--- config.mk ---
export PLATFORM = asap7
export DESIGN_NAME = csr_access_controller
export DESIGN_NICKNAME = d
export VERILOG_FILES = /design/src/rtl/csr_access_controller.sv
export SDC_FILE = /design/constraint.sdc
export NUM_CORES = 1
export LEC_CHECK = 0
export BUFFER_PORTS_ARGS = -buffer_cell BUFx2_ASAP7_75t_R
export CORE_MARGIN = 2
export CORE_UTILIZATION = 50
export CORNER = BC
export CTS_CLUSTER_SIZE = 28
export DETAILED_ROUTE_END_ITERATION = 8
export PLACE_DENSITY = 0.77
export SKIP_CTS_REPAIR_TIMING = 1
export SYNTH_ARGS = -nofsm -noshare
export SYNTH_HDL_FRONTEND = slang
export SYNTH_SLANG_ARGS = --single-unit
--- constraint.sdc ---
# times in ps, capacitances in fF
create_clock -name clk -period 690 [get_ports clk]
set_input_delay 138 -clock clk [delete_from_list [all_inputs] [get_ports clk]]
set_output_delay 138 -clock clk [all_outputs]
set_load 0.5 [all_outputs]
--- src/rtl/csr_access_controller.sv ---
// CSR access controller: sequences one core CSR access as a single read of the
// register bank, an optional read-modify-write, and a held response to the core.
module csr_access_controller #(
    parameter bit READ_ONLY_CHECK = 1'b1
) (
    input  logic        clk,
    input  logic        rst,

    input  logic        requestValid,
    output logic        requestReady,
    input  logic [11:0] requestAddress,
    input  logic [1:0]  requestOp,
    input  logic [31:0] requestWriteData,
    input  logic        requestWriteSuppress,

    output logic        responseValid,
    input  logic        responseReady,
    output logic [31:0] responseData,
    output logic        responseIllegal,

    output logic        csrReadEnable,
    output logic [11:0] csrReadAddress,
    input  logic [31:0] csrReadData,
    input  logic        csrRequestOutput,

    output logic        csrWriteEnable,
    output logic [11:0] csrWriteAddress,
    output logic [31:0] csrWriteData
);

    typedef enum logic [1:0] {
        StIdle,
        StRead,
        StWrite,
        StRespond
    } state_e;

    localparam logic [1:0] OpRead  = 2'b00;
    localparam logic [1:0] OpWrite = 2'b01;
    localparam logic [1:0] OpSet   = 2'b10;
    localparam logic [1:0] OpClear = 2'b11;

    state_e      state_q, state_d;
    logic [11:0] addr_q, addr_d;
    logic [1:0]  op_q, op_d;
    logic [31:0] operand_q, operand_d;
    logic        suppress_q, suppress_d;
    logic [31:0] old_q, old_d;
    logic        illegal_q, illegal_d;

    logic        write_needed;
    logic        read_only_hit;

    // RS/RC with an x0 operand degrade to a pure read.
    assign write_needed  = (op_q == OpWrite) ||
                           (((op_q == OpSet) || (op_q == OpClear)) && !suppress_q);
    assign read_only_hit = READ_ONLY_CHECK && (addr_q[11:10] == 2'b11);

    // State and latched access fields; reset drops any in-flight access.
    always_ff @(posedge clk or posedge rst) begin
        if (rst) begin
            state_q    <= StIdle;
            addr_q     <= '0;
            op_q       <= '0;
            operand_q  <= '0;
            suppress_q <= 1'b0;
            old_q      <= '0;
            illegal_q  <= 1'b0;
        end else begin
            state_q    <= state_d;
            addr_q     <= addr_d;
            op_q       <= op_d;
            operand_q  <= operand_d;
            suppress_q <= suppress_d;
            old_q      <= old_d;
            illegal_q  <= illegal_d;
        end
    end

    // Next-state and field capture.
    always_comb begin
        state_d    = state_q;
        addr_d     = addr_q;
        op_d       = op_q;
        operand_d  = operand_q;
        suppress_d = suppress_q;
        old_d      = old_q;
        illegal_d  = illegal_q;

        unique case (state_q)
            StIdle: begin
                if (requestValid) begin
                    addr_d     = requestAddress;
                    op_d       = requestOp;
                    operand_d  = requestWriteData;
                    suppress_d = requestWriteSuppress;
                    state_d    = StRead;
                end
            end
            StRead: begin
                old_d = csrReadData;
                if (!csrRequestOutput) begin
                    illegal_d = 1'b1;
                    state_d   = StRespond;
                end else if (write_needed && read_only_hit) begin
                    illegal_d = 1'b1;
                    state_d   = StRespond;
                end else if (write_needed) begin
                    illegal_d = 1'b0;
                    state_d   = StWrite;
                end else begin
                    illegal_d = 1'b0;
                    state_d   = StRespond;
                end
            end
            StWrite: begin
                state_d = StRespond;
            end
            StRespond: begin
                if (responseReady) begin
                    state_d = StIdle;
                end
            end
            default: begin
                state_d = StIdle;
            end
        endcase
    end

    // Outputs decoded from state and latched fields only.
    always_comb begin
        requestReady    = 1'b0;
        responseValid   = 1'b0;
        responseData    = '0;
        responseIllegal = 1'b0;
        csrReadEnable   = 1'b0;
        csrReadAddress  = '0;
        csrWriteEnable  = 1'b0;
        csrWriteAddress = '0;
        csrWriteData    = '0;

        unique case (state_q)
            StIdle: begin
                // Reset forces state to idle; keep ready low until it is released.
                requestReady = !rst;
            end
            StRead: begin
                csrReadEnable  = 1'b1;
                csrReadAddress = addr_q;
            end
            StWrite: begin
                csrWriteEnable  = 1'b1;
                csrWriteAddress = addr_q;
                case (op_q)
                    OpSet:   csrWriteData = old_q | operand_q;
                    OpClear: csrWriteData = old_q & ~operand_q;
                    default: csrWriteData = operand_q;
                endcase
            end
            StRespond: begin
                responseValid   = 1'b1;
                responseIllegal = illegal_q;
                responseData    = illegal_q ? 32'h0 : old_q;
            end
            default: begin
                requestReady = 1'b0;
            end
        endcase
    end

    // OpRead is named for readability of the op encoding only.
    logic unused_op_read;
    assign unused_op_read = ^OpRead;

endmodule

## After elaboration in Yosys (flattened, before gate mapping)

Index checks and enable logic that the tools add are counted.

| cells by class | value |
|---|---|
| equal/unequal tests | 9 |
| muxes and demuxes | 19 |
| bitwise logic cells | 3 |
| reduce and logical (&&, ||, !) cells | 9 |

Operators with widths:

| kind | count |
|---|---|
| 32-bit two-way mux | 3 |
| 32-bit case mux with 2 select lines | 1 |
| 32-bit AND | 1 |
| 32-bit NOT | 1 |
| 32-bit bitwise OR | 1 |
| 12-bit two-way mux | 2 |
| 2-bit equality test, second input constant | 5 |
| 1-bit two-way mux | 10 |
| 2-bit case mux with 4 select lines | 1 |
| 2-bit by 1-bit equality test with 1-bit output, second input constant | 2 |
| 2-bit two-way mux | 2 |
| 2-bit inequality test, second input constant | 2 |
| 2-bit AND reduction | 2 |
| 1-bit logical AND | 2 |
| 1-bit logical NOT | 2 |
| 2-bit logical NOT | 1 |
| 1-bit logical OR | 2 |

| storage, ports and cells | value |
|---|---|
| flip-flop bits (word level) | 82 |
| bits of input ports | 84 |

## Logic depth before layout (Yosys ltp)

Gate-level depths: netlist of run 1.

| logic depth | value |
|---|---|
| depth in word-level cells | 8 |
| depth in mapped cells | 5 |
| gate-level depth less buffers | 4 |

## Worst setup path before layout of run 1

No wires, ideal clock.

| timing path | value |
|---|---|
| kind | input-to-output |
| start point | input port rst |
| end point | output port requestReady |
| data arrival time | 350.0 ps |
| setup slack | 202.0 ps |
| stages on the path | 2 |
| path buffers | 0 |
| path through | INVx1 -> AND2x2 |

| between the ends | value |
|---|---|
| cells in the longest elaborated chain, start to end | 2 |

RTL lines:

| element | line | text |
|---|---|---|
| start: declaration | 7 | `input logic rst,` |
| 1-bit logical NOT | 145 | `requestReady = !rst;` |
| 1-bit two-way mux | 142 | `unique case (state_q)` |
| end: declaration | 10 | `output logic requestReady,` |

No other way between the ends.

## Worst setup path after layout of run 1

| timing path | value |
|---|---|
| start point | register op_q[1] |
| end point | output port csrWriteData[16] |

| between the ends | value |
|---|---|
| cells in the longest elaborated chain, start to end | 3 |
| elaborated cells between the ends (all ways) | 4 |
| classes of those cells | eq/ne: 2; mux: 2 |

RTL lines:

| element | line | text |
|---|---|---|
| start: declaration | 45 | `logic [1:0] op_q, op_d;` |
| start signal: assignment | 72 | `op_q <= op_d;` |
| 2-bit equality test | 154 | `case (op_q)` |
| 32-bit case mux with 2 select lines (*) | 154 |  |
| 32-bit two-way mux (*) | 142 |  |
| end: declaration | 28 | `output logic [31:0] csrWriteData` |

Mark *: on every way between the ends. The rest lies on a longest branch, timed or not.

==> impl_metrics.env, run 1 <==
export IMPL_status="complete, no violations"
export IMPL_via_per_inst=6.422
export IMPL_vdd_drop_max_mv=3.958
export IMPL_finalHoldViolations=0
export IMPL_skew_ps=2.529
export IMPL_min_period_over_period_pct=71.91
export IMPL_h_tree_depth=3
export IMPL_first_iter_violations=153
export IMPL_min_period_ps=496.2
export IMPL_worstPathArrival_ps=358
export IMPL_crit_required_ps=552
export IMPL_dieArea_um2=243.3
export IMPL_port_buffers=176
export IMPL_core_area_um2=130.4
export IMPL_ys_seq_area_share_pct=46.22
export IMPL_wire_per_inst_um=2.073
export IMPL_chipHeight_um=15.60
export IMPL_io_pins=177
export IMPL_r2r_setup_slack_ps=425
export IMPL_first_pass_iters=3
export IMPL_cts_tree="done"
export IMPL_grt_pass1_vias=4832
export IMPL_clk_pin_slew_ps=18
export IMPL_crit_path_end_kind="output pin"
export IMPL_async_reset_ff_share_pct=100.0
export IMPL_setup_tns_ps=0
export IMPL_routed_wirelength_um=1681
export IMPL_power_leakage_nw=40.79
export IMPL_drc_errors=0
export IMPL_place_gp_congestion=0.5503
export IMPL_yosys_area_top_type="DFFASRHQNx1"
export IMPL_grtUsagem3_pct=14.59
export IMPL_rows=42
export IMPL_layout_nets=806
export IMPL_syn_inst=488
export IMPL_cts_sinks=82
export IMPL_grt_use_m4_pct=5.219
export IMPL_antenna_cells=0
export IMPL_area_growth_pct=26.32
export IMPL_grt_max_degree=62
export IMPL_avgSynthCellArea_um2=0.1378
export IMPL_synth_ff_type="DFFASRHQNx1"
export IMPL_rsz0062_at_grt="false"
export IMPL_drive_gt1_share_pct=43.33
export IMPL_synth_area_um2=67.26
export IMPL_setup_viol=0
export IMPL_grt_pass1_wl_um=2603
export IMPL_vias=5208
export IMPL_dieWidth_um=15.60
export IMPL_tightest_slew_ps=197.7
export IMPL_fmax_ghz=2.015
export IMPL_initial_utilization_pct=51.57
export IMPL_cts_buffers=9
export IMPL_synth_seq_cells=82
export IMPL_gr_total_overflow=0
export IMPL_netlist_cell_type_count=22
export IMPL_cap_violations=0
export IMPL_grt_total_usage_pct=8.319
export IMPL_cp_start_kind="flip-flop"
export IMPL_power_density_nw_per_um2=14410
export IMPL_relSlewSlack_pct=38.22
export IMPL_ys_warn_count=1
export IMPL_worst_setup_path_type="flip-flop to output pin"
export IMPL_synthTopCellsByArea="DFFASRHQNx1 46%, OA21x2 17%, NOR2x1 12%"
export IMPL_path_max_fanout=34
export IMPL_cts_root_buffer_cell="BUFx4"
export IMPL_fin_util_pct=65.14
export IMPL_final_max_slew_viol_count=0
export IMPL_hold_path_class="flip-flop to flip-flop"
export IMPL_m2_usage_pct=17.44
export IMPL_synthDominantCellAreaShare_pct=46.22
export IMPL_clkLatencyLatePin_ps=47
export IMPL_hpwl_um=1245
export IMPL_ant_nets=0
export IMPL_busiest_layer="M2"
export IMPL_clk_path_buf_depth=2
-- cells by family after synthesis --
kind of cell,synth area share [%]
compound gates,22.28
buf+inv,7.587
flops,46.22
simple gates,23.85
other cells,0.06503
-- Yosys cell counts, types with 2 or more instances --
cell / n
NAND2x2: 3
NOR2x1: 90
BUFx2: 17
OA21x2: 111
DFFASRHQNx1: 82
INVx1: 39
AOI21x1: 2
BUFx3: 10
OR2x2: 3
NAND2x1: 47
AO21x1: 34
OR3x1: 33
BUFx6f: 8
-- placed cells by master, fill, tap and decap left out, drive strengths merged --
cell type	synthesis	routed
AND3	1	1
NOR2	91	91
AOI211	1	1
OR2	3	3
OR3	33	33
TIEHI	1	82
BUF	36	192
NAND2	50	50
AO22	1	1
AND2	2	2
AOI22	1	1
OA21	111	111
DFFASRHQN	82	82
AO21	34	34
AOI21	2	2
INV	39	41
-- state kept, by name, indices dropped and copies added, names as in the netlist --
signal      count
illegal_q       1
state_q         2
suppress_q      1
operand_q      32
op_q            2
addr_q         12
old_q          32
-- cell type report --
| cell class | count | area [um^2] |
|---|---|---|
| timing repair buffer | 178 | 13.01 |
| multi-input combinational | 330 | 31.03 |
| tie | 82 | 3.587 |
| tap | 84 | 2.449 |
| fill | 729 | 45.48 |
| clock inverter | 2 | 0.1750 |
| sequential | 82 | 31.08 |
| clock buffer | 14 | 1.910 |
| inverter | 39 | 1.720 |
-- worst max-delay path, cell delays in order, from the launching register on --
cell and delay, ps:
DFFASRHQNx1 116, NOR2x1 117, OA21x2 43, NOR2x1 8, BUFx2 17
-- layer usage --
layer | part of all wire (%) | wire length, um | vias to the layer above
M1 | - | - | 1964
M2 | 35 | 589 | 2754
M3 | 42 | 711 | 393
M4 | 15 | 255 | 97
M5 | 7.4 | 124 | 0
M6 | 0 | 0 | 0
M7 | 0 | 0 | -
-- stage by stage --
| step | setup slack, ps | std cells | hold WS [ps] | cell area [um^2] | total power [W] |
|---|---|---|---|---|---|
| 2_1_floorplan | 202.0 | 569 | 43.62 | 70.80 | 0.0009653 |
| 3_3_place_gp | 255.1 | 795 | 45.07 | 82.87 | 0.001084 |
| 3_5_place_dp | 249.9 | 795 | 45.65 | 82.87 | 0.001095 |
| 4_1_cts | 195.5 | 811 | 45.77 | 84.96 | 0.001228 |
| 5_1_grt | 177.4 | 811 | 47.37 | 84.96 | 0.001275 |
| 6_report | 193.8 | 811 | 45.81 | 84.96 | 0.001224 |
-- where the power goes --
part           leakage [nW]  total (W)  internal [W]  switching [W]
clock network          1.73   0.000135     0.0000718      0.0000631
logic                  29.0   0.000661      0.000374       0.000287
registers              10.1   0.000428      0.000326       0.000102
-- path summary, 6_finish.rpt --
kind | start | end | cells past startpoint
min in group asynchronous | rst | old_q[20] | 2
min | illegal_q | illegal_q | 1
min reg2reg | illegal_q | illegal_q | 1
max | op_q[1] | csrWriteData[16] | 4
max in group asynchronous | rst | operand_q[19] | 3
max reg2reg | state_q[0] | old_q[9] | 4
(Power assumes the default switching activity.)
==> inputs of run 2 (changes only) <==
- CORE_UTILIZATION: 50 -> 47
- PLACE_DENSITY: 0.77 -> 0.76
- clock period: 690 -> 440 ps (I/O delays scaled with it)
==> run 2 against run 1 <==
Against the previous run: sequential power is 53% higher; highest routed layer unchanged; critical path type unchanged; largest cell class unchanged; non-clock buffer count is 1 higher; critical endpoint is now csrWriteData[28]; via count is 1.2% higher.
==> impl_metrics.env, run 2 (synthesis gave the netlist of run 1 again) <==
export IMPL_ff2ff_path_depth=3
export IMPL_drive_gt1_share_pct=43.33
export IMPL_clkPwrFrac_pct=9.9
export IMPL_p_int_w=0.001196
export IMPL_hpwl_um=1255
export IMPL_crit_reg2reg_launch="state_q[1]"
export IMPL_worst_hold_path_num_cells=1
export IMPL_cts_root_buffer_cell="BUFx4"
export IMPL_p_sw_w=0.0007086
export IMPL_tightest_slew_ps=250.5
export IMPL_grt_pass1_vias=4875
export IMPL_crit_required_ps=352
export IMPL_crit_path_end_kind="output pin"
export IMPL_final_common_cell="BUFx2"
export IMPL_clk_pin_slew_ps=18
export IMPL_worst_setup_path_type="flip-flop to output pin"
export IMPL_ant_nets=0
export IMPL_cts_buffers=9
export IMPL_wire_per_inst_um=2.138
export IMPL_grt_max_degree=62
export IMPL_r2r_setup_slack_ps=182
export IMPL_path_max_fanout=45
export IMPL_hold_path_class="flip-flop to flip-flop"
export IMPL_slowest_stage="OR2x2"
export IMPL_fmax_ghz=2.576
export IMPL_finalNonFillerCells=813
export IMPL_core_area_um2=137.9
export IMPL_power_density_nw_per_um2=22460
export IMPL_via_per_inst=6.485
export IMPL_area_growth_pct=26.08
export IMPL_h_tree_depth=3
export IMPL_hold_path_startpoint="illegal_q"
export IMPL_io_pins=177
export IMPL_power_leakage_nw=40.56
export IMPL_skew_ps=2.274
export IMPL_dieWidth_um=15.96
export IMPL_port_buffers=176
export IMPL_final_cell_area_um2=84.80
export IMPL_first_pass_iters=4
export IMPL_grt_total_usage_pct=8.114
export IMPL_place_gp_congestion=0.5509
export IMPL_fillers=773
export IMPL_vias=5272
export IMPL_clk_path_buf_depth=2
export IMPL_gr_total_overflow=0
export IMPL_worstPathArrival_ps=300
export IMPL_layout_nets=807
export IMPL_cts_tree="done"
export IMPL_drc_errors=0
export IMPL_seqPwrFrac_pct=34.4
export IMPL_rsz0062_at_grt="false"
export IMPL_top_regs="old_q (32), operand_q (32), addr_q (12)"
export IMPL_min_period_ps=388.1
export IMPL_crit_chain="INVx1, OR2x2, NOR2x1, BUFx2"
export IMPL_cp_start_kind="flip-flop"
export IMPL_critical_path_max_stage_delay_ps=68
export IMPL_cts_sinks=82
export IMPL_dpl_cell_area_um2=83.02
export IMPL_crit_start="state_q[0]"
export IMPL_hold_ws_ps=46.14
export IMPL_antenna_cells=0
export IMPL_routed_wirelength_um=1738
export IMPL_final_max_slew_viol_count=0
export IMPL_vdd_drop_max_mv=6.165
export IMPL_grt_pass1_wl_um=2685
export IMPL_swShare_pct=37.20
export IMPL_crit_buf_inv=2
export IMPL_relSlewSlack_pct=21.71
export IMPL_comb_power_share_pct=55.7
export IMPL_final_cell_mix="178 x BUFx2, 111 x OA21x2, 90 x NOR2x1, 82 x DFFASRHQNx1, 82 x TIEHIx1"
export IMPL_dieArea_um2=254.8
export IMPL_rows=43
export IMPL_finalHoldViolations=0
export IMPL_reg2reg_to="operand_q[7]"
export IMPL_cap_violations=0
export IMPL_min_to="illegal_q"
export IMPL_setup_viol=0
export IMPL_status="complete, no violations"
export IMPL_layout_setup_ws_ps=51.87
export IMPL_setup_tns_ps=0
export IMPL_dp_cells=798
export IMPL_crit_family="simple AND/OR/NAND/NOR gates"
export IMPL_chipHeight_um=15.96
export IMPL_first_iter_violations=123
export IMPL_clkLatencyLatePin_ps=46
export IMPL_initial_utilization_pct=48.76
export IMPL_min_period_over_period_pct=88.21
export IMPL_preCtsSetupSlack_ps=130.8
run 2: how the worst max path moves through the flow:
stage / to / slack [ps] / cells past startpoint
floorplan: requestReady / 52 / 2
global placement: csrWriteData[4] / 134 / 4
detailed placement: csrWriteData[6] / 131 / 4
CTS: csrWriteData[24] / 79 / 4
global route: csrWriteData[29] / 41 / 4
finish: csrWriteData[28] / 52 / 4
run 2: final cells by class:
type	count	area, um^2	area share (%)
sequential	82	31.08	36.66
multi-input combinational	330	31.03	36.59
timing repair buffer	179	13.09	15.44
tie	82	3.587	4.230
tap	86	2.508	2.957
inverter	39	1.720	2.029
clock buffer	14	1.706	2.012
clock inverter	1	0.07290	0.08597
run 2: power groups by stage:
stage	logic, W	registers, W	clock network (W)
detailed placement	0.00106	0.000662	0
floorplan	0.000865	0.000649	0
finish	0.00106	0.000655	0.000189
global route	0.00112	0.000665	0.000200
global placement	0.00105	0.000659	0
CTS	0.00106	0.000654	0.000192
run 2: per-stage QoR:
step	total power [W]	util, %
CTS	0.001910	61.48
floorplan	0.001514	-
detailed placement	0.001723	60.19
global placement	0.001709	60.19
global route	0.001981	61.48
finish	0.001905	61.48
run 2: routing by layer:
metal  share of wire (%)  vias to the layer above  wire [um]  track usage (%)
M7                     0                        -          0                0
M6                     0                        0          0                0
M5                   8.0                        0        139            4.669
M4                    14                      102        250            4.873
M3                    41                      374        720            13.54
M2                    36                     2831        629            17.43
M1                     -                     1965          -                -
